### src/rtl/servo_pkg.sv
// Shared servo definitions: command type, stop encoding and default PWM timing
// constants, also used by the line-follower steering FSM.
package servo_pkg;

    localparam int SERVO_CMD_W = 8;
    typedef logic [SERVO_CMD_W-1:0] servo_cmd_t;

    localparam servo_cmd_t SERVO_STOP = '0;

    localparam int US_CNT_W = 15;
    localparam int WIDTH_W  = 16;

    localparam int DEF_TICK_DIV      = 100;
    localparam int DEF_FRAME_US      = 20000;
    localparam int DEF_PULSE_MIN_US  = 1000;
    localparam int DEF_PULSE_STEP_US = 4;
    localparam int DEF_RAMP_STEP     = 8;

    // Pulse width in us ticks; wraps silently in 16 bits, parameters keep it in range.
    function automatic logic [WIDTH_W-1:0] pulse_width(input servo_cmd_t cmd,
                                                       input int min_us,
                                                       input int step_us);
        return WIDTH_W'(min_us) + WIDTH_W'(cmd) * WIDTH_W'(step_us);
    endfunction

endpackage

### src/rtl/servo_pwm_channel.sv
// One servo output: frame-sampled shadow command, pulse-width arithmetic and
// registered comparator. SERVO_PWM_RAMP_EN enables per-frame slew limiting.
module servo_pwm_channel
    import servo_pkg::*;
#(
    parameter int PULSE_MIN_US  = DEF_PULSE_MIN_US,
    parameter int PULSE_STEP_US = DEF_PULSE_STEP_US
`ifdef SERVO_PWM_RAMP_EN
    ,
    parameter int RAMP_STEP     = DEF_RAMP_STEP
`endif
) (
    input  logic                clk,
    input  logic                rst,
    input  logic                en,
    input  logic                frame_end,
    input  logic [US_CNT_W-1:0] us_cnt,
    input  logic [7:0]          cmd,
    output logic                pwm
);

    servo_cmd_t         shadow;
    servo_cmd_t         shadow_nxt;
    logic [WIDTH_W-1:0] width;

`ifdef SERVO_PWM_RAMP_EN
    localparam logic signed [SERVO_CMD_W:0] STEP9 = (SERVO_CMD_W+1)'(RAMP_STEP);
    localparam servo_cmd_t                  STEP8 = SERVO_CMD_W'(RAMP_STEP);

    logic signed [SERVO_CMD_W:0] diff;

    // Stop is applied at once and a start from stop is direct; only running
    // speed changes are slewed, and never past the command.
    always_comb begin
        // NOTE: every always_comb output gets a default first so no path can infer a latch.
        shadow_nxt = cmd;
        diff       = $signed({1'b0, cmd}) - $signed({1'b0, shadow});
        if (cmd == SERVO_STOP) begin
            shadow_nxt = SERVO_STOP;
        end else if (shadow == SERVO_STOP) begin
            shadow_nxt = cmd;
        end else if (diff > STEP9) begin
            shadow_nxt = shadow + STEP8;
        end else if (diff < -STEP9) begin
            shadow_nxt = shadow - STEP8;
        end
    end
`else
    assign shadow_nxt = cmd;
`endif

    assign width = pulse_width(shadow, PULSE_MIN_US, PULSE_STEP_US);

    always_ff @(posedge clk or negedge rst) begin
        if (!rst) begin
            // NOTE: the shadow is a plain register, so it is reset with everything else.
            shadow <= SERVO_STOP;
            pwm    <= 1'b0;
        end else if (!en) begin
            shadow <= SERVO_STOP;
            pwm    <= 1'b0;
        end else begin
            if (frame_end) begin
                shadow <= shadow_nxt;
            end
            pwm <= (shadow != SERVO_STOP) && ({1'b0, us_cnt} < width);
        end
    end

endmodule

### src/rtl/servo_pwm_gen.sv
// Two-channel hobby-servo PWM generator: us prescaler, frame counter and frame
// strobe, driving two servo_pwm_channel instances. Optional macro: SERVO_PWM_RAMP_EN.
module servo_pwm_gen
    import servo_pkg::*;
#(
    parameter int TICK_DIV      = DEF_TICK_DIV,
    parameter int FRAME_US      = DEF_FRAME_US,
    parameter int PULSE_MIN_US  = DEF_PULSE_MIN_US,
    parameter int PULSE_STEP_US = DEF_PULSE_STEP_US,
    parameter int RAMP_STEP     = DEF_RAMP_STEP
) (
    input  logic       clk,
    input  logic       rst,
    input  logic       en,
    input  logic [7:0] servo_l,
    input  logic [7:0] servo_r,
    output logic       pwm_l,
    output logic       pwm_r,
    output logic       frame_start
);

    localparam int                     PRE_W    = (TICK_DIV > 2) ? $clog2(TICK_DIV) : 1;
    localparam logic [PRE_W-1:0]       PRE_LAST = PRE_W'(TICK_DIV - 1);
    localparam logic [US_CNT_W-1:0]    US_LAST  = US_CNT_W'(FRAME_US - 1);

    if (TICK_DIV < 2 || FRAME_US > 2**US_CNT_W || RAMP_STEP < 1 || RAMP_STEP > 255 ||
        FRAME_US <= PULSE_MIN_US + (2**SERVO_CMD_W - 1) * PULSE_STEP_US) begin : g_param_check
        $error("servo_pwm_gen: invalid parameter set");
    end

    logic [PRE_W-1:0]    prescaler;
    logic [US_CNT_W-1:0] us_cnt;
    logic                run;
    logic                tick;
    logic                frame_end;

    assign tick      = run && (prescaler == PRE_LAST);
    assign frame_end = tick && (us_cnt == US_LAST);

    // The counters idle at zero for one edge after reset or enable so that the
    // first frame opens with a frame_start cycle just like every later frame.
    always_ff @(posedge clk or negedge rst) begin
        if (!rst) begin
            prescaler   <= '0;
            us_cnt      <= '0;
            run         <= 1'b0;
            frame_start <= 1'b0;
        end else if (!en) begin
            prescaler   <= '0;
            us_cnt      <= '0;
            run         <= 1'b0;
            frame_start <= 1'b0;
        end else begin
            // NOTE: sequential state uses non-blocking assignments so every register sees pre-edge values.
            run         <= 1'b1;
            frame_start <= !run || frame_end;
            if (run) begin
                prescaler <= tick ? '0 : prescaler + 1'b1;
                if (frame_end) begin
                    us_cnt <= '0;
                end else if (tick) begin
                    us_cnt <= us_cnt + 1'b1;
                end
            end
        end
    end

    servo_pwm_channel #(
        .PULSE_MIN_US  (PULSE_MIN_US),
        .PULSE_STEP_US (PULSE_STEP_US)
`ifdef SERVO_PWM_RAMP_EN
        ,
        .RAMP_STEP     (RAMP_STEP)
`endif
    ) u_chan_l (
        .clk       (clk),
        .rst       (rst),
        .en        (en),
        .frame_end (frame_end),
        .us_cnt    (us_cnt),
        .cmd       (servo_l),
        .pwm       (pwm_l)
    );

    servo_pwm_channel #(
        .PULSE_MIN_US  (PULSE_MIN_US),
        .PULSE_STEP_US (PULSE_STEP_US)
`ifdef SERVO_PWM_RAMP_EN
        ,
        .RAMP_STEP     (RAMP_STEP)
`endif
    ) u_chan_r (
        .clk       (clk),
        .rst       (rst),
        .en        (en),
        .frame_end (frame_end),
        .us_cnt    (us_cnt),
        .cmd       (servo_r),
        .pwm       (pwm_r)
    );

endmodule

### config.mk
export PLATFORM = asap7
export DESIGN_NAME = servo_pwm_gen
export DESIGN_NICKNAME = d
export VERILOG_FILES = /design/src/rtl/servo_pkg.sv /design/src/rtl/servo_pwm_channel.sv /design/src/rtl/servo_pwm_gen.sv
export SDC_FILE = /design/constraint.sdc
export NUM_CORES = 1
export LEC_CHECK = 0
export BUFFER_PORTS_ARGS = -buffer_cell BUFx2_ASAP7_75t_R
export CORE_ASPECT_RATIO = 1.25
export CORE_MARGIN = 1.2
export CORE_UTILIZATION = 45
export CORNER = BC
export DETAILED_ROUTE_END_ITERATION = 10
export HOLD_SLACK_MARGIN = 10.0
export RECOVER_POWER = 50
export SLEW_MARGIN = 40
export SYNTH_ARGS = -nofsm -noshare
export SYNTH_HDL_FRONTEND = slang
export SYNTH_SLANG_ARGS = --single-unit
### constraint.sdc
# times in ps, capacitances in fF
create_clock -name clk -period 500 [get_ports clk]
set_input_delay 75 -clock clk [delete_from_list [all_inputs] [get_ports clk]]
set_output_delay 75 -clock clk [all_outputs]
set_load 5 [all_outputs]
==> summary.md, run 1 <==
| Metric | Value |
|---|---|
| Final number of hold-violating endpoints | `0` |
| Cell Pwr Density | `3670 mW/mm2` |
| Final slew viol count | `0` |
| #FFs+latches synth | `42` |
| RSZ-0062 raised after global routing | `false` |
| Post-layout util | `52.0%` |
| Crit path launch type | `register` |
| Worst-Skew Late Latency | `41 ps` |
| Share of layout cells above drive strength 1 | `a little over a third` |
| Sequential fraction of the synthesis area | `a little under two fifths` |
| Post-CTS setup buffers | `0` |
| Setup violators final | `0` |
| Residual DRC count | `0` |
| Worst slack, placed | `205 ps` |
| # IOs | `22` |
| Initial core utilization | `between 40% and 50%` |
| Rel. slew slack | `52.7%` |
| Area delta synth->final | `12.3%` |
| Syn_area_per_cell | `0.138 um2` |
| P_leak | `approximately 0.024 uW` |
| Clock tree root driver cell | `BUFx2` |
| Critical path class | `register to register` |
| Multi-input logic area | `23.1 um2` |
| DRT M2 WL | `around 300 um` |
| Uppermost layer routed | `M5` |
| Ys flop type | `DFFASRHQNx1` |
| Register area | `15.9 um2` |
| Post-synthesis cell count | `~300` |
| CP Max Fanout | `20` |
| Core area | `89.8 um2` |
| Compound-gate portion of the synthesized area | `18.3%` |
| Final worst slack | `199 ps` |
| Post-route ant nets | `0` |
| Most frequent cells in the layout | `DFFASRHQNx1 (42), TIEHIx1 (42), AND3x1 (32)` |
| Tmin final | `301 ps` |
| Final #Nets | `372` |
| M3 wire length | `429 um` |
| TNS Setup | `0 ps` |
| Fillers | `504` |
| Distinct cells, synth | `40` |
| Post-synthesis adder-cell area fraction | `0%` |
| Final HPWL DP | `553 um` |
| GRT Residual Overflow | `0` |
| Fmax | `~3300 MHz` |
| Hold buffer count at CTS | `0` |
| Status | `completed` |
| Hold_ws | `49.6 ps` |
| Final worst-path cycle share | `60.2%` |
| Max VDD drop | `0.00162 V` |
| Avg WL per Cell | `approximately 1.8 um` |
| Tightest Hold Check Type | `primary input to asynchronous set/reset pin` |
| CP endpoint kind | `register` |
| Max_cap viols | `0` |
| Simple-gate area share of the yosys netlist | `28.6%` |
| Clock sink count | `42` |
| Xor/xnor cell area share of the yosys netlist | `~8.5%` |
| Full die area | `145 um2` |
| Die X | `11 um` |
| Clock transition at the registers of the reported paths | `around 30 ps` |
| Routed vias | `between 2000 and 3000` |
| H-Tree Depth | `2` |
| CTS Buf Count | `5` |
| Port buffer count | `21` |
| Total GRT Usage | `6.80%` |
| DRT Pass-1 Iters | `4` |
| WL M4 | `between 30 and 40 um` |
| Largest family of logic cells by synthesized area | `simple AND/OR/NAND/NOR gates` |
| Worst EP arrival | `340 ps` |
| Req. time, crit path | `539 ps` |
| TritonCTS clock tree | `done` |
| Yosys warning count | `1` |
| Rows | `39` |
| Clock skew | `between 4 and 5 ps` |
| Number of global-route vias before repair | `2792` |
| Iteration-0 DRC Markers | `47` |
| DR vias/cell | `6.68` |
| Global-route wire length before repair | `1.30 mm` |
| Die extent in y | `13.2 um` |
| Ant. Diodes | `0` |
| GPL Wtd Cong | `~0.53` |
| Routed WL | `slightly below 800 um` |
| CTS resizes | `0` |
| Worst-Margin Slew | `between 150 and 200 ps` |
| Bufs on Longest Clock Path | `2` |
| Asr flop ratio synth | `100%` |
| Syn Std Cell Area | `between 40 and 50 um2` |
| Largest net degree at the start of global routing | `43` |
-- path summary, 6_finish.rpt --
check	startpoint	endpoint	slack, ps	cells after the start
setup / recovery	run	u_chan_l.shadow[0]	199	6
hold / removal	rst	u_chan_l.shadow[6]	50	1
setup reg to reg	run	u_chan_l.shadow[0]	199	6
hold reg to reg	prescaler[1]	prescaler[1]	54	2
max in group asynchronous	rst	us_cnt[5]	411	1
min in group clk	servo_r[3]	u_chan_r.shadow[3]	51	2
-- critical path, stage by stage, from the launching register on --
cell and delay [ps]:
DFFASRHQNx1 58, OR3x2 36, OR5x1 40, NOR2x1 52, NAND2x1 58, AND2x2 30, OA21x2 16
-- power breakdown --
group | leakage [uW] | total (uW) | switching (uW) | internal (uW)
Sequential | 0.00421 | 71.7 | 1.11 | 70.6
Clock | 0.000723 | 85.8 | 43.9 | 41.9
Combinational | 0.0194 | 14.1 | 9.57 | 4.55
Total | 0.0243 | 172 | 54.6 | 117
-- per-stage QoR --
stage | power [uW] | std cells | cell area [um2]
6_report | 172 | 432 | 46.7
4_1_cts | 173 | 432 | 46.7
3_5_place_dp | 88.1 | 424 | 45.8
2_1_floorplan | 81.9 | 342 | 43.4
5_1_grt | 177 | 432 | 46.7
3_3_place_gp | 88.0 | 424 | 45.8
-- cells by family after synthesis --
kind of cell,count (synthesis)
XOR/XNOR,22
other,1
buffers and inverters,44
flip-flops,42
AO/OA/AOI/OAI,66
AND/OR/NAND/NOR,126
-- area by class of cell --
type	instances	area share [%]
Clock buffer	7	1.78
Multi-Input combinational cell	214	49.4
Sequential cell	42	34.1
Timing Repair Buffer	21	3.28
Tap cell	78	4.87
Inverter	27	2.53
Clock inverter	1	0.156
Tie cell	42	3.93
-- registers in the layout, indices dropped and copies added (netlist names) --
| register | count |
|---|---|
| us_cnt | 15 |
| u_chan_l.shadow | 8 |
| u_chan_r.shadow | 8 |
| prescaler | 7 |
| frame_start | 1 |
| run | 1 |
| u_chan_l.pwm | 1 |
| u_chan_r.pwm | 1 |
-- routing by layer --
metal / vias to the layer above / track usage (%)
M1: 1107 / -
M2: 1651 / 14.0
M3: 104 / 15.2
M6: 0 / 0
M4: 22 / 1.54
M7: - / 0
M5: 0 / 1.98
-- synthesized netlist by cell type (all sizes together) (3+ instances only) --
master / count / area share (%)
AND3: 33 / 7.0
INV: 27 / 2.8
OR5: 5 / 1.4
OA21: 25 / 6.1
OA211: 10 / 2.8
OR4: 4 / 1.1
OAI21: 6 / 1.7
AND5: 5 / 1.8
DFFASRHQN: 42 / 38
OR2: 8 / 1.7
OR3: 15 / 3.2
BUF: 17 / 3.4
XNOR2: 13 / 5.1
NOR2: 10 / 2.1
AO21: 10 / 2.1
AO22: 3 / 0.95
AND4: 4 / 0.98
AND2: 26 / 5.5
NAND2: 13 / 2.7
XOR2: 9 / 3.5
(Power assumes the default switching activity.)
==> run 2, diff against run 1 <==
Clock period 500 ps to 285 ps, I/O delays scaled along.
==> run 2 against run 1 <==
Net effect: clock power grew 31%; non-clock buffer count grew 10; design area grew 1.2%; critical path type unchanged.
==> summary.md, run 2 (synthesis results as in run 1) <==
| Metric | Value |
|---|---|
| Status | `completed` |
| Ant. Diodes | `0` |
| Total GRT Usage | `6.76%` |
| GPL Wtd Cong | `0.568` |
| Full die area | `145 um2` |
| Critical-path top delay cell | `DFFASRHQNx1` |
| Iteration-0 DRC Markers | `43` |
| Die X | `11 um` |
| Clock skew | `3.75 ps` |
| CTS Buf Count | `5` |
| Final number of hold-violating endpoints | `0` |
| Top Registers | `us_cnt: 15 flops, u_chan_l.shadow: 8 flops, u_chan_r.shadow: 8 flops` |
| # IOs | `22` |
| Clock tree root driver cell | `BUFx2` |
| Final worst-path cycle share | `90.5%` |
| Residual DRC count | `0` |
| Req. time, crit path | `about 320 ps` |
| Critical path class | `register to register` |
| Worst-Margin Slew | `roughly 140 ps` |
| Fin cells | `442` |
| Number of global-route vias before repair | `2756` |
| Clock sink count | `42` |
| Setup violators final | `0` |
| Global-route wire length before repair | `1.29 mm` |
| Die extent in y | `13.2 um` |
| Hold buffer count at CTS | `0` |
| DRT M2 WL | `311 um` |
| Avg WL per Cell | `1.76 um` |
| Post-CTS setup buffers | `0` |
| Most frequent cells in the layout | `DFFASRHQNx1 (42), TIEHIx1 (42), AND3x1 (32)` |
| CP endpoint kind | `register` |
| M3 wire length | `406 um` |
| Port buffer count | `21` |
| RSZ-0062 raised after global routing | `false` |
| Rel. slew slack | `56.8%` |
| Worst path cell trace | `OR3x2 > OR5x1 > NOR2x1 > NAND2x1 > AND2x2 > OA21x2` |
| Worst hold stages | `2` |
| Max VDD drop | `about 0.0028 V` |
| Worst path max stage delay | `roughly 58 ps` |
| P_leak | `between 0.02 and 0.03 uW` |
| Tmin final | `between 200 and 300 ps` |
| Tightest Hold Check Type | `primary input to register` |
| Share of layout cells above drive strength 1 | `between 30% and 40%` |
| Multi-input logic area | `23.1 um2` |
| Max reg flops | `15` |
| Clock transition at the registers of the reported paths | `31 ps` |
| Max_cap viols | `0` |
| Initial core utilization | `~46%` |
| Area after DPL | `46.7 um2` |
| Rows | `39` |
| Placed Cells incl. Taps | `434` |
| Routed WL | `780 um` |
| DR vias/cell | `6.44` |
| TritonCTS clock tree | `done` |
| TNS Setup | `0 ps` |
| Largest net degree at the start of global routing | `43` |
| R2R depth | `6` |
| GRT Residual Overflow | `0` |
| Routed vias | `2846` |
| Worst-Skew Late Latency | `42 ps` |
| Final slew viol count | `0` |
| Cell Pwr Density | `5560 mW/mm2` |
| Bufs on Longest Clock Path | `2` |
| Final HPWL DP | `573 um` |
| Core area | `89.8 um2` |
| Crit path launch type | `register` |
| Post-route ant nets | `0` |
| Final #Nets | `between 300 and 400` |
| Area delta synth->final | `13.6%` |
| DRT Pass-1 Iters | `4` |
| Worst EP arrival | `298 ps` |
| CTS resizes | `0` |
| Top reg by flops | `us_cnt` |
| Hold_ws | `17.8 ps` |
| R2R setup slack | `27 ps` |
| Fmax | `3880 MHz` |
| Register area | `approximately 16 um2` |
| Final instance area | `47.3 um2` |
| WL M4 | `37 um` |
| Total chip power | `263 uW` |
| Fillers | `517` |
| H-Tree Depth | `2` |
| CP Max Fanout | `18` |
[run 2: cell count changes in the layout (fill, tap and decap cells not counted), sizes merged]
cell  before  now
BUF       28   36
INV       28   30
[run 2: routing by layer]
metal	global-route usage, %	part of all wire (%)
M2	14.6	40
M3	14.6	52
M4	1.49	4.7
M5	2.06	3.1
M6	0	0
M7	0	0
[run 2: power breakdown]
part / switching, uW / total [uW] / internal, uW / leakage, uW
logic: 16.9 / 25.1 / 8.16 / 0.0208
registers: 1.91 / 126 / 124 / 0.00421
clock network: 81.2 / 112 / 30.9 / 0.000397
[run 2: cell type report]
class | instances | share of cell area, %
inverters | 27 | 2.50
clock inverters | 3 | 0.524
multi-input cells | 214 | 48.8
flip-flops and latches | 42 | 33.7
tie cells | 42 | 3.89
clock buffers | 5 | 0.771
repair buffers | 31 | 5.06
well taps | 78 | 4.81
[run 2: worst max-delay path, delay by kind of cell (launching register included)]
kind	cells	cell delay, ps
compound gates	1	16
flops	1	58
simple gates	5	177
[run 2: path summary, 6_finish.rpt]
kind	from	endpoint
min in group asynchronous	rst	u_chan_l.shadow[6]
max in group asynchronous	rst	us_cnt[14]
max reg2reg	run	u_chan_l.shadow[0]
max	run	u_chan_l.shadow[0]
min	servo_r[3]	u_chan_r.shadow[3]
min reg2reg	prescaler[1]	prescaler[1]
[run 2: through the flow]
stage | util (%) | setup WS [ps]
floorplan | - | 49.6
global placement | 52.0 | 33.9
detailed placement | 52.0 | 31.7
CTS | 52.6 | 27.5
global route | 52.6 | 17.8
finish | 52.6 | 27.1
==> run 3, diff against run 2 <==
--- a/config.mk
+++ b/config.mk
@@ -13,2 +13,3 @@
 export DETAILED_ROUTE_END_ITERATION = 10
+export GPL_ROUTABILITY_DRIVEN = 0
 export HOLD_SLACK_MARGIN = 10.0
==> constraint.sdc (replaced) <==
# times in ps, capacitances in fF
create_clock -name clk -period 285 [get_ports clk]
set_input_delay 57 -clock clk [delete_from_list [all_inputs] [get_ports clk]]
set_output_delay 57 -clock clk [all_outputs]
set_load 5 [all_outputs]
==> run 3 against run 2 <==
Net effect: worst hold slack improved by 15 ps; die area unchanged; critical endpoint unchanged; clock power decreased by 4%; worst setup slack better by 1.8 ps; largest cell class unchanged.
==> summary.md, run 3 (synthesis results as in run 1) <==
| Metric | Value |
|---|---|
| Final slew viol count | `0` |
| Avg WL per Cell | `1.77 um` |
| # IOs | `22` |
| Max_cap viols | `0` |
| Full die area | `145 um2` |
| H-Tree Depth | `2` |
| TritonCTS clock tree | `done` |
| Critical path class | `register to register` |
| Port buffer count | `21` |
| Setup violators final | `0` |
| Residual DRC count | `0` |
| Clock transition at the registers of the reported paths | `29 ps` |
| Global route hottest layer | `M3` |
| GRT Residual Overflow | `0` |
| Clock sink count | `42` |
| Die extent in y | `about 13 um` |
| P_leak | `0.0252 uW` |
| Initial core utilization | `a little under half` |
| Fillers | `between 500 and 600` |
| Status | `completed` |
| Hold buffer count at CTS | `0` |
| R2R setup slack | `29 ps` |
| Reg2reg start | `run` |
| Most frequent cells in the layout | `DFFASRHQNx1 (42), TIEHIx1 (42), AND3x1 (32)` |
| DR vias/cell | `6.48` |
| Worst hold stages | `2` |
| Rows | `39` |
| Largest net degree at the start of global routing | `43` |
| Critical hold path startpoint | `servo_r[3]` |
| Worst r2r dst | `u_chan_l.shadow[0]` |
| CP endpoint kind | `register` |
| CTS Buf Count | `5` |
| DRT Pass-1 Iters | `4` |
| Cell Pwr Density | `5480 mW/mm2` |
| Ant. Diodes | `0` |
| Core area | `89.8 um2` |
| Clock tree root driver cell | `BUFx2` |
| Final instance area | `47.2 um2` |
| Fmax | `3910 MHz` |
| Clock skew | `4.15 ps` |
| Crit path launch type | `register` |
| Global-route wire length before repair | `1.30 mm` |
| Worst path cell trace | `OR3x2 > OR5x1 > NOR2x1 > NAND2x1 > AND2x2 > OA21x2` |
| Routed vias | `2859` |
| Tmin final | `256 ps` |
| R2R depth | `6` |
| Area delta synth->final | `13.4%` |
| Max reg flops | `15` |
| RSZ-0062 raised after global routing | `false` |
| Rel. slew slack | `57.1%` |
| Top Registers | `us_cnt: 15 flops, u_chan_l.shadow: 8 flops, u_chan_r.shadow: 8 flops` |
| Final worst-path cycle share | `89.8%` |
| Max VDD drop | `approximately 0.0025 V` |
| Total GRT Usage | `6.76%` |
| Top reg by flops | `us_cnt` |
| M4 usage | `1.46%` |
| M3 Usage GRT | `14.8%` |
| TNS Setup | `0 ps` |
| Tightest Hold Check Type | `primary input to register` |
| Worst EP arrival | `about 290 ps` |
| Share of layout cells above drive strength 1 | `38.0%` |
| Routed WL | `between 700 and 800 um` |
| Hold EP | `u_chan_r.shadow[3]` |
| Req. time, crit path | `between 300 and 400 ps` |
| Worst Setup SP | `run` |
| Post-CTS setup buffers | `0` |
| Bufs on Longest Clock Path | `2` |
| Area after DPL | `46.6 um2` |
| Post-route ant nets | `0` |
| Worst-Margin Slew | `137 ps` |
| Worst path max stage delay | `57 ps` |
| CP Max Fanout | `18` |
| Final #Nets | `around 380` |
| Worst-Skew Late Latency | `40 ps` |
| Final number of hold-violating endpoints | `0` |
| Final HPWL DP | `574 um` |
| Iteration-0 DRC Markers | `38` |
| Critical-path top delay cell | `DFFASRHQNx1` |
| Routing usage on M2 | `14.3%` |
| CTS resizes | `0` |
| Die X | `11 um` |
| Number of global-route vias before repair | `2756` |
[run 3: worst max-delay path by stage]
stage	slack [ps]	end
4_1_cts	28	u_chan_l.shadow[1]
6_report	29	u_chan_l.shadow[0]
3_3_place_gp	35	u_chan_l.shadow[3]
5_1_grt	18	u_chan_l.shadow[1]
2_1_floorplan	50	us_cnt[14]
3_5_place_dp	32	u_chan_l.shadow[2]
[run 3: layout make-up]
cell class              count  area [um2]  area share [%]
tie cells                  42        1.84            3.89
clock buffers               7       0.510            1.08
repair buffers             30        2.30            4.88
flip-flops and latches     42        15.9            33.8
clock inverters             1      0.0729           0.155
inverters                  27        1.18            2.50
well taps                  78        2.27            4.82
multi-input cells         214        23.1            48.9
[run 3: through the flow]
| stage | total power (uW) | setup WS (ps) | instances | hold WS [ps] | utilization (%) |
|---|---|---|---|---|---|
| detailed placement | 155 | 31.5 | 433 | 51.6 | 51.9 |
| CTS | 263 | 27.9 | 441 | 31.4 | 52.5 |
| global placement | 155 | 34.6 | 433 | 50.9 | 51.9 |
| global route | 270 | 17.6 | 441 | 30.3 | 52.5 |
| finish | 258 | 28.9 | 441 | 32.9 | 52.5 |
| floorplan | 144 | 49.6 | 342 | 40.1 | - |
[run 3: worst max-delay path, delay by kind of cell (launching register included)]
family | cells | cell delay, ps
and+or+nand+nor | 5 | 175
DFF | 1 | 57
AOI/OAI and AO/OA | 1 | 16
[run 3: routing by layer]
metal  vias to the layer above  wire length (um)  share of wire [%]
M1                        1124                 -                  -
M6                           0                 0                  0
M2                        1603               291                 37
M3                         111               417                 54
M4                          21                44                5.6
M7                           -                 0                  0
M5                           0                25                3.2
[run 3: report_power, final]
part	leakage, uW	switching [uW]	internal [uW]
sequential	0.00421	1.89	124
clock	0.000353	73.1	34.7
combinational	0.0206	16.8	8.16
